[src/rtl/ay_bus_pkg.sv]
// Shared constants for the AY/PSG bus master: op codes, bus codes and FSM states.
// Bus codes are ordered {BDIR, BC2, BC1}.
package ay_bus_pkg;

   localparam logic [2:0] OpLatch = 3'b000;
   localparam logic [2:0] OpWrite = 3'b001;
   localparam logic [2:0] OpRead  = 3'b010;
   localparam logic [2:0] OpConf  = 3'b011;
   localparam logic [2:0] OpWrreg = 3'b100;
   localparam logic [2:0] OpRdreg = 3'b101;

   localparam logic [2:0] BusInact = 3'b010;
   localparam logic [2:0] BusAddr  = 3'b111;
   localparam logic [2:0] BusWr    = 3'b110;
   localparam logic [2:0] BusRd    = 3'b011;

   localparam logic [2:0] StIdle   = 3'd0;
   localparam logic [2:0] StSetup  = 3'd1;
   localparam logic [2:0] StStrobe = 3'd2;
   localparam logic [2:0] StHold   = 3'd3;
   localparam logic [2:0] StWait   = 3'd4;

   function automatic logic is_reserved(input logic [2:0] op);
      return op[2] & op[1];
   endfunction

endpackage

[src/rtl/ay_phase_timer.sv]
// Loadable 10-bit down-counter timing every bus phase; o_done marks the last
// cycle of a phase that was loaded with its length.
module ay_phase_timer (
   input  logic       i_clk,
   input  logic       i_rst,
   input  logic       i_load,
   input  logic [9:0] i_value,
   output logic       o_done
);

   logic [9:0] r_cnt;

   always_ff @(posedge i_clk) begin
      if (i_rst) begin
         r_cnt <= 10'd0;
      end else if (i_load) begin
         r_cnt <= i_value;
      end else if (r_cnt != 10'd0) begin
         r_cnt <= r_cnt - 10'd1;
      end
   end

   assign o_done = (r_cnt == 10'd1);

endmodule

[src/rtl/ay_bus_master.sv]
// Host-side AY/PSG bus initiator: turns register requests into timed
// SETUP/STROBE/HOLD/WAIT bus cycles, with LATCH+WRITE/READ composites.
module ay_bus_master
   import ay_bus_pkg::*;
#(
   parameter int unsigned T_SU  = 2,
   parameter int unsigned T_STB = 8,
   parameter int unsigned T_HLD = 2,
   parameter int unsigned T_AW  = 140,
   parameter int unsigned T_DW  = 672
) (
   input  logic       fclk,
   input  logic       rst,
   input  logic       req_valid,
   output logic       req_ready,
   input  logic [2:0] req_op,
   input  logic [7:0] req_addr,
   input  logic [7:0] req_data,
   output logic       rd_valid,
   output logic [7:0] rd_data,
   output logic       aybdir,
   output logic       aybc1,
   output logic       aybc2,
   output logic       aya8,
   output logic       aya9_n,
   output logic [7:0] ayd_o,
   output logic       ayd_oe,
   input  logic [7:0] ayd_i
);

   localparam logic [9:0] LdSu  = 10'(T_SU);
   localparam logic [9:0] LdStb = 10'(T_STB);
   localparam logic [9:0] LdHld = 10'(T_HLD);
   localparam logic [9:0] LdAw  = 10'(T_AW);
   localparam logic [9:0] LdDw  = 10'(T_DW);

   logic [2:0] r_state;
   logic [2:0] r_code;
   logic [7:0] r_dout;
   logic [2:0] r_op;
   logic [7:0] r_data;
   logic       r_second;
   logic       r_relaunch;
   logic [7:0] r_rd_data;
   logic       r_rd_valid;

   logic       w_accept;
   logic       w_rsvd;
   logic       w_load;
   logic [9:0] w_load_val;
   logic       w_done;
   logic       w_addr_phase;
   logic [2:0] w_bus;

   assign w_accept = req_valid && (r_state == StIdle);
   assign w_rsvd   = is_reserved(req_op);

   ay_phase_timer u_timer (
      .i_clk   (fclk),
      .i_rst   (rst),
      .i_load  (w_load),
      .i_value (w_load_val),
      .o_done  (w_done)
   );

   // The relaunch cycle between composite halves spends one extra SETUP cycle
   // so each bus cycle keeps its own launch slot.
   always_comb begin
      w_load     = 1'b0;
      w_load_val = 10'd0;
      case (r_state)
         StIdle: begin
            if (w_accept) begin
               w_load     = 1'b1;
               w_load_val = w_rsvd ? 10'd1 : LdSu;
            end
         end
         StSetup: begin
            if (r_relaunch) begin
               w_load     = 1'b1;
               w_load_val = LdSu;
            end else if (w_done) begin
               w_load     = 1'b1;
               w_load_val = LdStb;
            end
         end
         StStrobe: begin
            if (w_done) begin
               w_load     = 1'b1;
               w_load_val = LdHld;
            end
         end
         StHold: begin
            if (w_done) begin
               w_load     = 1'b1;
               w_load_val = (r_code == BusAddr) ? LdAw : LdDw;
            end
         end
         StWait: begin
            if (w_done && r_second) begin
               w_load     = 1'b1;
               w_load_val = 10'd1;
            end
         end
         default: ;
      endcase
   end

   always_ff @(posedge fclk) begin
      if (rst) begin
         r_state    <= StIdle;
         r_code     <= BusInact;
         r_dout     <= 8'h00;
         r_op       <= OpLatch;
         r_data     <= 8'h00;
         r_second   <= 1'b0;
         r_relaunch <= 1'b0;
         r_rd_data  <= 8'h00;
         r_rd_valid <= 1'b0;
      end else begin
         r_rd_valid <= 1'b0;
         case (r_state)
            StIdle: begin
               if (w_accept) begin
                  r_op       <= req_op;
                  r_data     <= req_data;
                  r_relaunch <= 1'b0;
                  r_second   <= (req_op == OpWrreg) || (req_op == OpRdreg);
                  r_state    <= w_rsvd ? StWait : StSetup;
                  case (req_op)
                     OpLatch, OpWrreg, OpRdreg: begin
                        r_code <= BusAddr;
                        r_dout <= req_addr;
                     end
                     OpWrite: begin
                        r_code <= BusWr;
                        r_dout <= req_data;
                     end
                     OpRead: begin
                        r_code <= BusRd;
                        r_dout <= 8'h00;
                     end
                     OpConf: begin
                        r_code <= BusAddr;
                        r_dout <= {4'hF, req_data[3:0]};
                     end
                     default: begin
                        r_code <= BusInact;
                        r_dout <= 8'h00;
                     end
                  endcase
               end
            end
            StSetup: begin
               if (r_relaunch) begin
                  r_relaunch <= 1'b0;
               end else if (w_done) begin
                  r_state <= StStrobe;
               end
            end
            StStrobe: begin
               if (w_done) begin
                  r_state <= StHold;
                  if (r_code == BusRd) begin
                     r_rd_data  <= ayd_i;
                     r_rd_valid <= 1'b1;
                  end
               end
            end
            StHold: begin
               if (w_done) r_state <= StWait;
            end
            StWait: begin
               if (w_done) begin
                  if (r_second) begin
                     r_second   <= 1'b0;
                     r_relaunch <= 1'b1;
                     r_state    <= StSetup;
                     r_code     <= (r_op == OpWrreg) ? BusWr : BusRd;
                     r_dout     <= (r_op == OpWrreg) ? r_data : 8'h00;
                  end else begin
                     r_state <= StIdle;
                  end
               end
            end
            default: r_state <= StIdle;
         endcase
      end
   end

   always_comb begin
      w_addr_phase = (r_state == StSetup) || (r_state == StStrobe) || (r_state == StHold);
      w_bus        = (r_state == StStrobe) ? r_code : BusInact;
      aybdir       = w_bus[2];
      aybc2        = w_bus[1];
      aybc1        = w_bus[0];
      aya8         = w_addr_phase;
      aya9_n       = ~w_addr_phase;
      ayd_oe       = w_addr_phase && (r_code != BusRd);
      ayd_o        = ayd_oe ? r_dout : 8'h00;
      req_ready    = (r_state == StIdle);
      rd_valid     = r_rd_valid;
      rd_data      = r_rd_data;
   end

endmodule

[config.mk]
export PLATFORM = asap7
export DESIGN_NAME = ay_bus_master
export DESIGN_NICKNAME = d
export VERILOG_FILES = /design/src/rtl/ay_bus_pkg.sv /design/src/rtl/ay_phase_timer.sv /design/src/rtl/ay_bus_master.sv
export SDC_FILE = /design/constraint.sdc
export NUM_CORES = 1
export LEC_CHECK = 0
export ABC_AREA = 1
export BUFFER_PORTS_ARGS = -buffer_cell BUFx2_ASAP7_75t_R
export CAP_MARGIN = 40
export CORE_MARGIN = 0.5
export CORE_UTILIZATION = 41
export CORNER = BC
export CTS_BUF_LIST = BUFx2_ASAP7_75t_R
export CTS_CLUSTER_SIZE = 30
export DETAILED_ROUTE_END_ITERATION = 8
export HOLD_SLACK_MARGIN = 10.0
export SETUP_SLACK_MARGIN = 30.0
export SLEW_MARGIN = 0
export SYNTH_ARGS = -nofsm -noshare
export SYNTH_HDL_FRONTEND = slang
export SYNTH_SLANG_ARGS = --single-unit
[constraint.sdc]
# times in ps, capacitances in fF
create_clock -name fclk -period 439 [get_ports fclk]
set_clock_uncertainty 15 [all_clocks]
set_input_delay 65.85 -clock fclk [delete_from_list [all_inputs] [get_ports fclk]]
set_output_delay 65.85 -clock fclk [all_outputs]
set_load 0.5 [all_outputs]
==> results.json, run 1 <==
{
  "drc_errors": 0,
  "syn_nets": 397,
  "rsz0062_at_grt": "no",
  "rows": 38,
  "cts_root_buf": "BUFx2",
  "whs_ps": 18.14,
  "dp_hpwl_um": 604.1,
  "setup_viol": 0,
  "cts_tree": "built",
  "final_max_slew_viol_count": 0,
  "cts_max_level": 2,
  "clk_pin_slew_ps": 31,
  "antennaDiodeCount": 0,
  "clk_path_buf_depth": 2,
  "gp_congestion": 0.5358,
  "coreArea_um2": 105.3,
  "grt_pass1_wl_um": 1277,
  "routed_wl_um": 764,
  "peakVddDrop_uv": 6596,
  "cp_max_fo": 9,
  "drive_above_1_share": 0.3116,
  "power_density_nw_per_um2": 18730,
  "required_ps": 358,
  "initial_utilization": 0.4150,
  "hold_violations": 0,
  "postCtsHoldBufs": 0,
  "overflow": 0,
  "leakagePower_nw": 30.25,
  "max_freq_mhz": 3463,
  "yosysSeqAreaShare": 0.3004,
  "worstHoldPathType": "in2reg",
  "criticalPathCategory": "reg2out",
  "vias_per_cell": 6.092,
  "syn_to_final_growth_pct": 12.58,
  "io-pin-count": 54,
  "post_synth.cell_area_avg_um2": 0.1190,
  "fill_cells": 595,
  "detail_route.first_pass.iterations": 3,
  "clkSinkCount": 45,
  "synth_area_um2": 43.68,
  "status": "completed",
  "numCtsBuffers": 5,
  "ant_nets": 0,
  "cts_setup_buffers": 0,
  "fin_nets": 443,
  "yosys_warnings": 1,
  "num_vias": 2985,
  "finalCriticalPeriod_ps": 288.8,
  "netlist-cell-type-count": 30,
  "synth-seq-cells": 45,
  "syn_inst": 367,
  "cts_resized": 0,
  "start_kind": "flop",
  "synth_area_leaders": "DFFHQNx1 30%, OAI21x1 9.3%, AOI21x1 9.1%",
  "synth_top_cell_area_share": 0.3004,
  "setup-tns-final_ps": 0,
  "first_iter_violations": 47,
  "tightest_slew_ps": 118.7,
  "grt_start_max_net_pins": 21,
  "end_kind": "primary output",
  "die-area_um2": 128.2,
  "avgRoutedWirePerCell_um": 1.559,
  "synth_area_leader_cell": "DFFHQNx1",
  "portBuffers": 52,
  "worstPathArrival_ps": 208,
  "grtUsageTotal": 0.07920,
  "maxCapViolCount": 0,
  "clk_latency_ps": 42,
  "die_w_um": 11.32,
  "relSlewSlack": 0.6291,
  "die_h_um": 11.32,
  "period_share": 0.6578,
  "grt_pass1_vias": 2846
}
==> power by group <==
group / switching (mW) / leakage [nW] / internal [mW]
registers: 0.0340 / 7.33 / 0.232
clock network: 0.0517 / 0.315 / 0.0179
logic: 0.356 / 22.6 / 0.230
==> routing by layer <==
| metal | up-vias | wire length, um | GRT usage |
|---|---|---|---|
| M4 | 44 | 36 | 0.01866 |
| M6 | 0 | 0 | 0 |
| M7 | - | 0 | 0 |
| M2 | 1563 | 348 | 0.2026 |
| M5 | 0 | 20 | 0.02027 |
| M1 | 1265 | - | - |
| M3 | 113 | 359 | 0.1466 |
==> stage by stage <==
step	utilization	worst slack, ps	instance area [um^2]	total power [mW]	instances
after global routing	0.4672	138.1	49.18	0.9604	490
final	0.4672	150.2	49.18	0.9210	490
after CTS	0.4672	147.3	49.18	0.9280	490
after detailed placement	0.4621	170.8	48.64	0.8611	482
after floorplan	-	225.8	43.68	0.8020	367
after global placement	0.4621	172.0	48.64	0.8592	482
==> registers in the layout, summed over array words and instances (netlist names), 2 cells and up <==
name	cells
u_timer.r_cnt	10
r_data	8
r_dout	8
rd_data	8
r_op	3
r_state	3
r_code	2
==> final timing paths <==
kind	startpoint	end	slack [ps]	cells after the start
max	r_state[0]	ayd_o[6]	150	6
min	ayd_i[0]	rd_data[0]	18	3
max reg2reg	r_state[0]	r_dout[1]	186	6
min reg2reg	r_op[1]	r_op[1]	22	1
==> cells in the mapped netlist, drive strengths merged <==
master  number
NOR3         3
AND2        19
AO21         9
DFFHQN      45
NOR2        28
BUF         14
OR4          1
NAND3       14
NAND2       44
OR2          1
AND4         4
AND3        23
OAI22        1
INV         62
OAI21       35
OA21        23
TIEHI        1
AOI21       34
XNOR2        2
XOR2         4
==> logic make-up after synthesis <==
group,synth area share
other,0.001001
and+or+nand+nor,0.3254
buffers and inverters,0.09179
xor gates and xnor gates,0.02203
DFF,0.3004
AOI/OAI and AO/OA,0.2593
==> worst max-delay path, stage by stage (launching register included) <==
cell      delay, ps
DFFHQNx1         59
AND2x4           23
NOR2x2           13
INVx3            11
NOR2x1           21
AND2x2           23
BUFx2            13
==> final cells by class <==
type,count,area [um^2],area share
multi-input cells,245,26.51,0.5390
clock inverters,3,0.1750,0.003558
inverters,62,2.872,0.05841
tie cells,1,0.04374,0.0008894
clock buffers,5,0.3645,0.007412
flip-flops and latches,45,13.12,0.2668
repair buffers,53,3.878,0.07886
well taps,76,2.216,0.04506
==> placed cells by master, fill, tap and decap left out, types with 4 or more instances in the layout <==
cell / instances
AO21x1: 9
BUFx2: 57
INVx1: 54
NOR2x1: 24
OAI21x1: 35
NOR2x2: 4
OA21x2: 23
NAND3x1: 13
NAND2x1: 40
AND4x1: 4
AOI21x1: 34
AND2x2: 16
DFFHQNx1: 45
INVx2: 8
AND3x1: 22
NAND2x2: 4
XOR2x2: 4
Note: power is estimated with default switching activity, not from simulation.
==> run 2, diff against run 1 <==
==> constraint.sdc (replaced) <==
# times in ps, capacitances in fF
create_clock -name fclk -period 260 [get_ports fclk]
set_clock_uncertainty 15 [all_clocks]
set_input_delay 39 -clock fclk [delete_from_list [all_inputs] [get_ports fclk]]
set_output_delay 39 -clock fclk [all_outputs]
set_load 0.5 [all_outputs]
==> results.json, run 2 (synthesis results as in run 1) <==
{
  "crit_path_top_delay_cell": "DFFHQNx2",
  "cts_tree": "built",
  "largest_register_ffs": 10,
  "rows": 38,
  "leakagePower_nw": 33.56,
  "fin_area_um2": 53.28,
  "relSlewSlack": 0.7114,
  "clk_path_buf_depth": 2,
  "overflow": 0,
  "clkSinkCount": 45,
  "cts_root_buf": "BUFx2",
  "finalCriticalPeriod_ps": 224.7,
  "regMostFlops": "u_timer.r_cnt",
  "num_vias": 3239,
  "end_kind": "primary output",
  "die_w_um": 11.32,
  "period_share": 0.8642,
  "regArea_um2": 13.17,
  "fin_nets": 492,
  "numCtsBuffers": 5,
  "max_stage_delay_ps": 47,
  "setup_viol": 0,
  "vias_per_cell": 6.032,
  "grt_pass1_vias": 3084,
  "grt_pass1_wl_um": 1356,
  "grt_start_max_net_pins": 24,
  "layout_common_cells": "88 x BUFx2, 54 x INVx1, 42 x DFFHQNx1",
  "gp_congestion": 0.5358,
  "layout_commonest_cell": "BUFx2",
  "cts_max_level": 2,
  "initial_utilization": 0.4150,
  "placed_area_um2": 48.90,
  "required_ps": 206,
  "final_max_slew_viol_count": 0,
  "routed_wl_um": 816,
  "syn_to_final_growth_pct": 21.96,
  "fin_util": 0.5061,
  "drc_errors": 0,
  "tightest_slew_ps": 92.35,
  "status": "completed",
  "start_kind": "flop",
  "setup-tns-final_ps": 0,
  "ant_nets": 0,
  "criticalPathCategory": "reg2out",
  "crit_path_frequent_cell": "NOR2x2",
  "io-pin-count": 54,
  "hold_violations": 0,
  "grtUsageTotal": 0.08396,
  "multi_input_area_um2": 26.89,
  "portBuffers": 52,
  "clk_latency_ps": 41,
  "clk_pin_slew_ps": 28,
  "dp_hpwl_um": 623.5,
  "first_iter_violations": 33,
  "antennaDiodeCount": 0,
  "avgRoutedWirePerCell_um": 1.520,
  "maxCapViolCount": 0,
  "rsz0062_at_grt": "yes",
  "max_freq_mhz": 4450,
  "worstHoldPathType": "in2reg",
  "detail_route.first_pass.iterations": 2,
  "coreArea_um2": 105.3,
  "cp_max_fo": 5,
  "worstPathCellList": "AND2x4 -> NOR2x2 -> INVx4 -> NOR2x2 -> AND2x2 -> BUFx2",
  "power_density_nw_per_um2": 30960,
  "drive_above_1_share": 0.3948,
  "die-area_um2": 128.2,
  "fill_cells": 614,
  "peakVddDrop_uv": 12460,
  "die_h_um": 11.32,
  "worstPathArrival_ps": 171
}
run 2: final cells by class:
type / count / share of cell area
multi-input cells: 246 / 0.5047
repair buffers: 101 / 0.1431
tie cells: 1 / 0.0008210
inverters: 62 / 0.05473
clock buffers: 5 / 0.006842
well taps: 76 / 0.04160
flip-flops and latches: 45 / 0.2471
clock inverters: 1 / 0.001095
run 2: worst paths after layout:
| kind | start | to | slack (ps) | cells after the start |
|---|---|---|---|---|
| worst min-delay path | req_op[2] | r_op[2] | 15 | 3 |
| worst max-delay path | r_state[0] | ayd_o[4] | 35 | 6 |
| worst min register to register | r_op[0] | r_op[0] | 22 | 1 |
| worst max register to register | u_timer.r_cnt[0] | rd_data[1] | 39 | 8 |
run 2: critical path: cells and delay by family (launching register included):
kind / cells / cell delay, ps
buffers and inverters: 2 / 23
DFF: 1 / 47
and+or+nand+nor: 4 / 57
run 2: repair_timing:
action / in CTS / in global routing
pin swaps: 1 / 4
resized for setup: 8 / 5
hold buffers: 33 / 0
endpoints found under the hold margin: 17 / 0
gates cloned: 1 / 0
setup buffers: 5 / 7
endpoints found under the setup margin: 11 / 14
run 2: metal layers:
metal,up-vias,global-route usage,routed length (um),part of all wire
M1,1362,-,-,-
M6,0,0,0,0
M3,109,0.1695,403,0.49
M2,1725,0.1987,344,0.42
M5,0,0.02027,24,0.029
M7,-,0,0,0
M4,43,0.02026,43,0.053
run 2: stage by stage:
stage | std cells | hold slack (ps) | worst slack [ps] | total power [mW]
floorplan | 367 | 19.82 | 58.32 | 1.354
global placement | 485 | 21.22 | 38.62 | 1.457
detailed placement | 485 | 21.20 | 34.30 | 1.460
CTS | 530 | 13.23 | 30.35 | 1.620
global route | 537 | 12.13 | 28.62 | 1.718
finish | 537 | 14.56 | 35.30 | 1.650
run 2: where the power goes:
group | internal [mW] | total (mW) | switching (mW)
Combinational | 0.456 | 1.10 | 0.643
Clock | 0.0276 | 0.109 | 0.0815
Sequential | 0.393 | 0.442 | 0.0489
Total | 0.876 | 1.65 | 0.773
==> run 3, diff against run 2 <==
--- a/config.mk
+++ b/config.mk
@@ -7,7 +7,6 @@
 export LEC_CHECK = 0
 export ABC_AREA = 1
 export BUFFER_PORTS_ARGS = -buffer_cell BUFx2_ASAP7_75t_R
-export CAP_MARGIN = 40
 export CORE_MARGIN = 0.5
 export CORE_UTILIZATION = 41
 export CORNER = BC
@@ -15,6 +14,7 @@
 export CTS_CLUSTER_SIZE = 30
 export DETAILED_ROUTE_END_ITERATION = 8
 export HOLD_SLACK_MARGIN = 10.0
+export PLACE_DENSITY_LB_ADDON = 0.15
 export SETUP_SLACK_MARGIN = 30.0
 export SLEW_MARGIN = 0
 export SYNTH_ARGS = -nofsm -noshare
==> results.json, run 3 (synthesis results as in run 1) <==
{
  "worstHoldPathType": "in2reg",
  "rows": 38,
  "status": "completed",
  "max_freq_mhz": 4416,
  "grtUsageTotal": 0.08491,
  "routed_wl_um": 814,
  "antennaDiodeCount": 0,
  "first_iter_violations": 27,
  "min_path_cells": 4,
  "multi_input_area_um2": 26.89,
  "regArea_um2": 13.17,
  "cp_max_fo": 6,
  "setup_viol": 0,
  "grt_pass1_vias": 3135,
  "coreArea_um2": 105.3,
  "clk_path_buf_depth": 2,
  "peakVddDrop_uv": 11990,
  "fin_nets": 488,
  "vias_per_cell": 5.938,
  "layout_commonest_cell": "BUFx2",
  "crit_family": "flip-flops",
  "grt_pass1_wl_um": 1372,
  "p_sw_frac": 0.4738,
  "period_share": 0.8710,
  "ant_nets": 0,
  "max_stage_delay_ps": 49,
  "die_w_um": 11.32,
  "worstPathArrival_ps": 172,
  "relSlewSlack": 0.7103,
  "clkSinkCount": 45,
  "use_m3": 0.1670,
  "grt_start_max_net_pins": 20,
  "syn_to_final_growth_pct": 21.83,
  "cts_tree": "built",
  "detail_route.first_pass.iterations": 4,
  "numCtsBuffers": 5,
  "grt_use_m2": 0.2052,
  "fin_area_um2": 53.22,
  "maxCapViolCount": 0,
  "start_kind": "flop",
  "dp_slack_ps": 32.36,
  "gp_congestion": 0.5420,
  "cts_max_level": 2,
  "portBuffers": 52,
  "largest_register_ffs": 10,
  "placed_area_um2": 49.05,
  "clk_latency_ps": 43,
  "rsz0062_at_grt": "yes",
  "clk_pin_slew_ps": 34,
  "worstPathCellList": "BUFx3 -> INVx2 -> AND3x4 -> AND2x2 -> BUFx2",
  "hold_violations": 0,
  "finalNonFillerCells": 535,
  "p_seq_frac": 0.270,
  "power_density_nw_per_um2": 30830,
  "drc_errors": 0,
  "die-area_um2": 128.2,
  "leakagePower_nw": 33.59,
  "p_int_uw": 863.2,
  "initial_utilization": 0.4150,
  "die_h_um": 11.32,
  "criticalPathCategory": "reg2out",
  "busiest_layer": "M2",
  "dp_cells": 486,
  "finalCriticalPeriod_ps": 226.5,
  "setup-tns-final_ps": 0,
  "crit_cells": 5,
  "p_clk_frac": 0.076,
  "num_vias": 3177,
  "avgRoutedWirePerCell_um": 1.521,
  "layout_common_cells": "83 x BUFx2, 53 x INVx1, 42 x DFFHQNx1",
  "final_max_slew_viol_count": 0,
  "power.switching_uw": 777.4,
  "fill_cells": 594,
  "use_m4": 0.01962,
  "reg2regPathDepth": 9,
  "required_ps": 206,
  "io-pin-count": 54,
  "drive_above_1_share": 0.3943,
  "crit_path_top_delay_cell": "DFFHQNx2",
  "tightest_slew_ps": 92.69,
  "crit_buf_inv": 3,
  "overflow": 0,
  "end_kind": "primary output",
  "regMostFlops": "u_timer.r_cnt",
  "whs_ps": 11.96,
  "fin_ws_ps": 33.53,
  "cts_root_buf": "BUFx2",
  "comb_power_share": 0.654,
  "dp_hpwl_um": 621.5
}
-- run 3: worst paths after layout --
kind / from / end / slack [ps]
setup reg to reg: r_state[2] / u_timer.r_cnt[3] / 37
setup / recovery: r_state[1] / aybdir / 34
hold reg to reg: r_op[1] / r_op[1] / 22
hold / removal: req_op[0] / r_op[0] / 12
-- run 3: metrics by stage --
step           power (mW)  utilization
6_report            1.641       0.5055
5_1_grt             1.709       0.5055
4_1_cts             1.639       0.5028
3_5_place_dp        1.456       0.4659
3_3_place_gp        1.453       0.4659
2_1_floorplan       1.354            -
-- run 3: tightest hold or removal path, cell delays in order --
cell     delay (ps)
BUFx2            15
INVx1             9
AO21x1           14
AOI21x1           5
-- run 3: routing by layer --
layer | wire [um] | up-vias
M1 | - | 1356
M2 | 358 | 1649
M3 | 387 | 139
M4 | 51 | 33
M5 | 17 | 0
M6 | 0 | 0
M7 | 0 | -
-- run 3: area by class of cell --
| cell class | count | share of cell area |
|---|---|---|
| sequential | 45 | 0.2474 |
| clock buffer | 5 | 0.006849 |
| timing repair buffer | 97 | 0.1392 |
| tie | 1 | 0.0008219 |
| tap | 76 | 0.04164 |
| multi-input combinational | 246 | 0.5052 |
| clock inverter | 3 | 0.004110 |
| inverter | 62 | 0.05479 |
-- run 3: what timing repair did --
action,in CTS,in global routing
endpoints found under the hold margin,17,1
gates resized for setup,10,9
hold buffers,33,1
cloned,1,0
setup buffers,5,1
setup endpoints to repair,11,14
pin swaps,2,9
-- run 3: power by group through the flow --
stage	clock [mW]	combinational, mW	sequential [mW]
2_1_floorplan	0	0.898	0.456
3_3_place_gp	0	0.992	0.461
3_5_place_dp	0	0.995	0.461
4_1_cts	0.129	1.07	0.444
5_1_grt	0.136	1.13	0.448
6_report	0.125	1.07	0.443
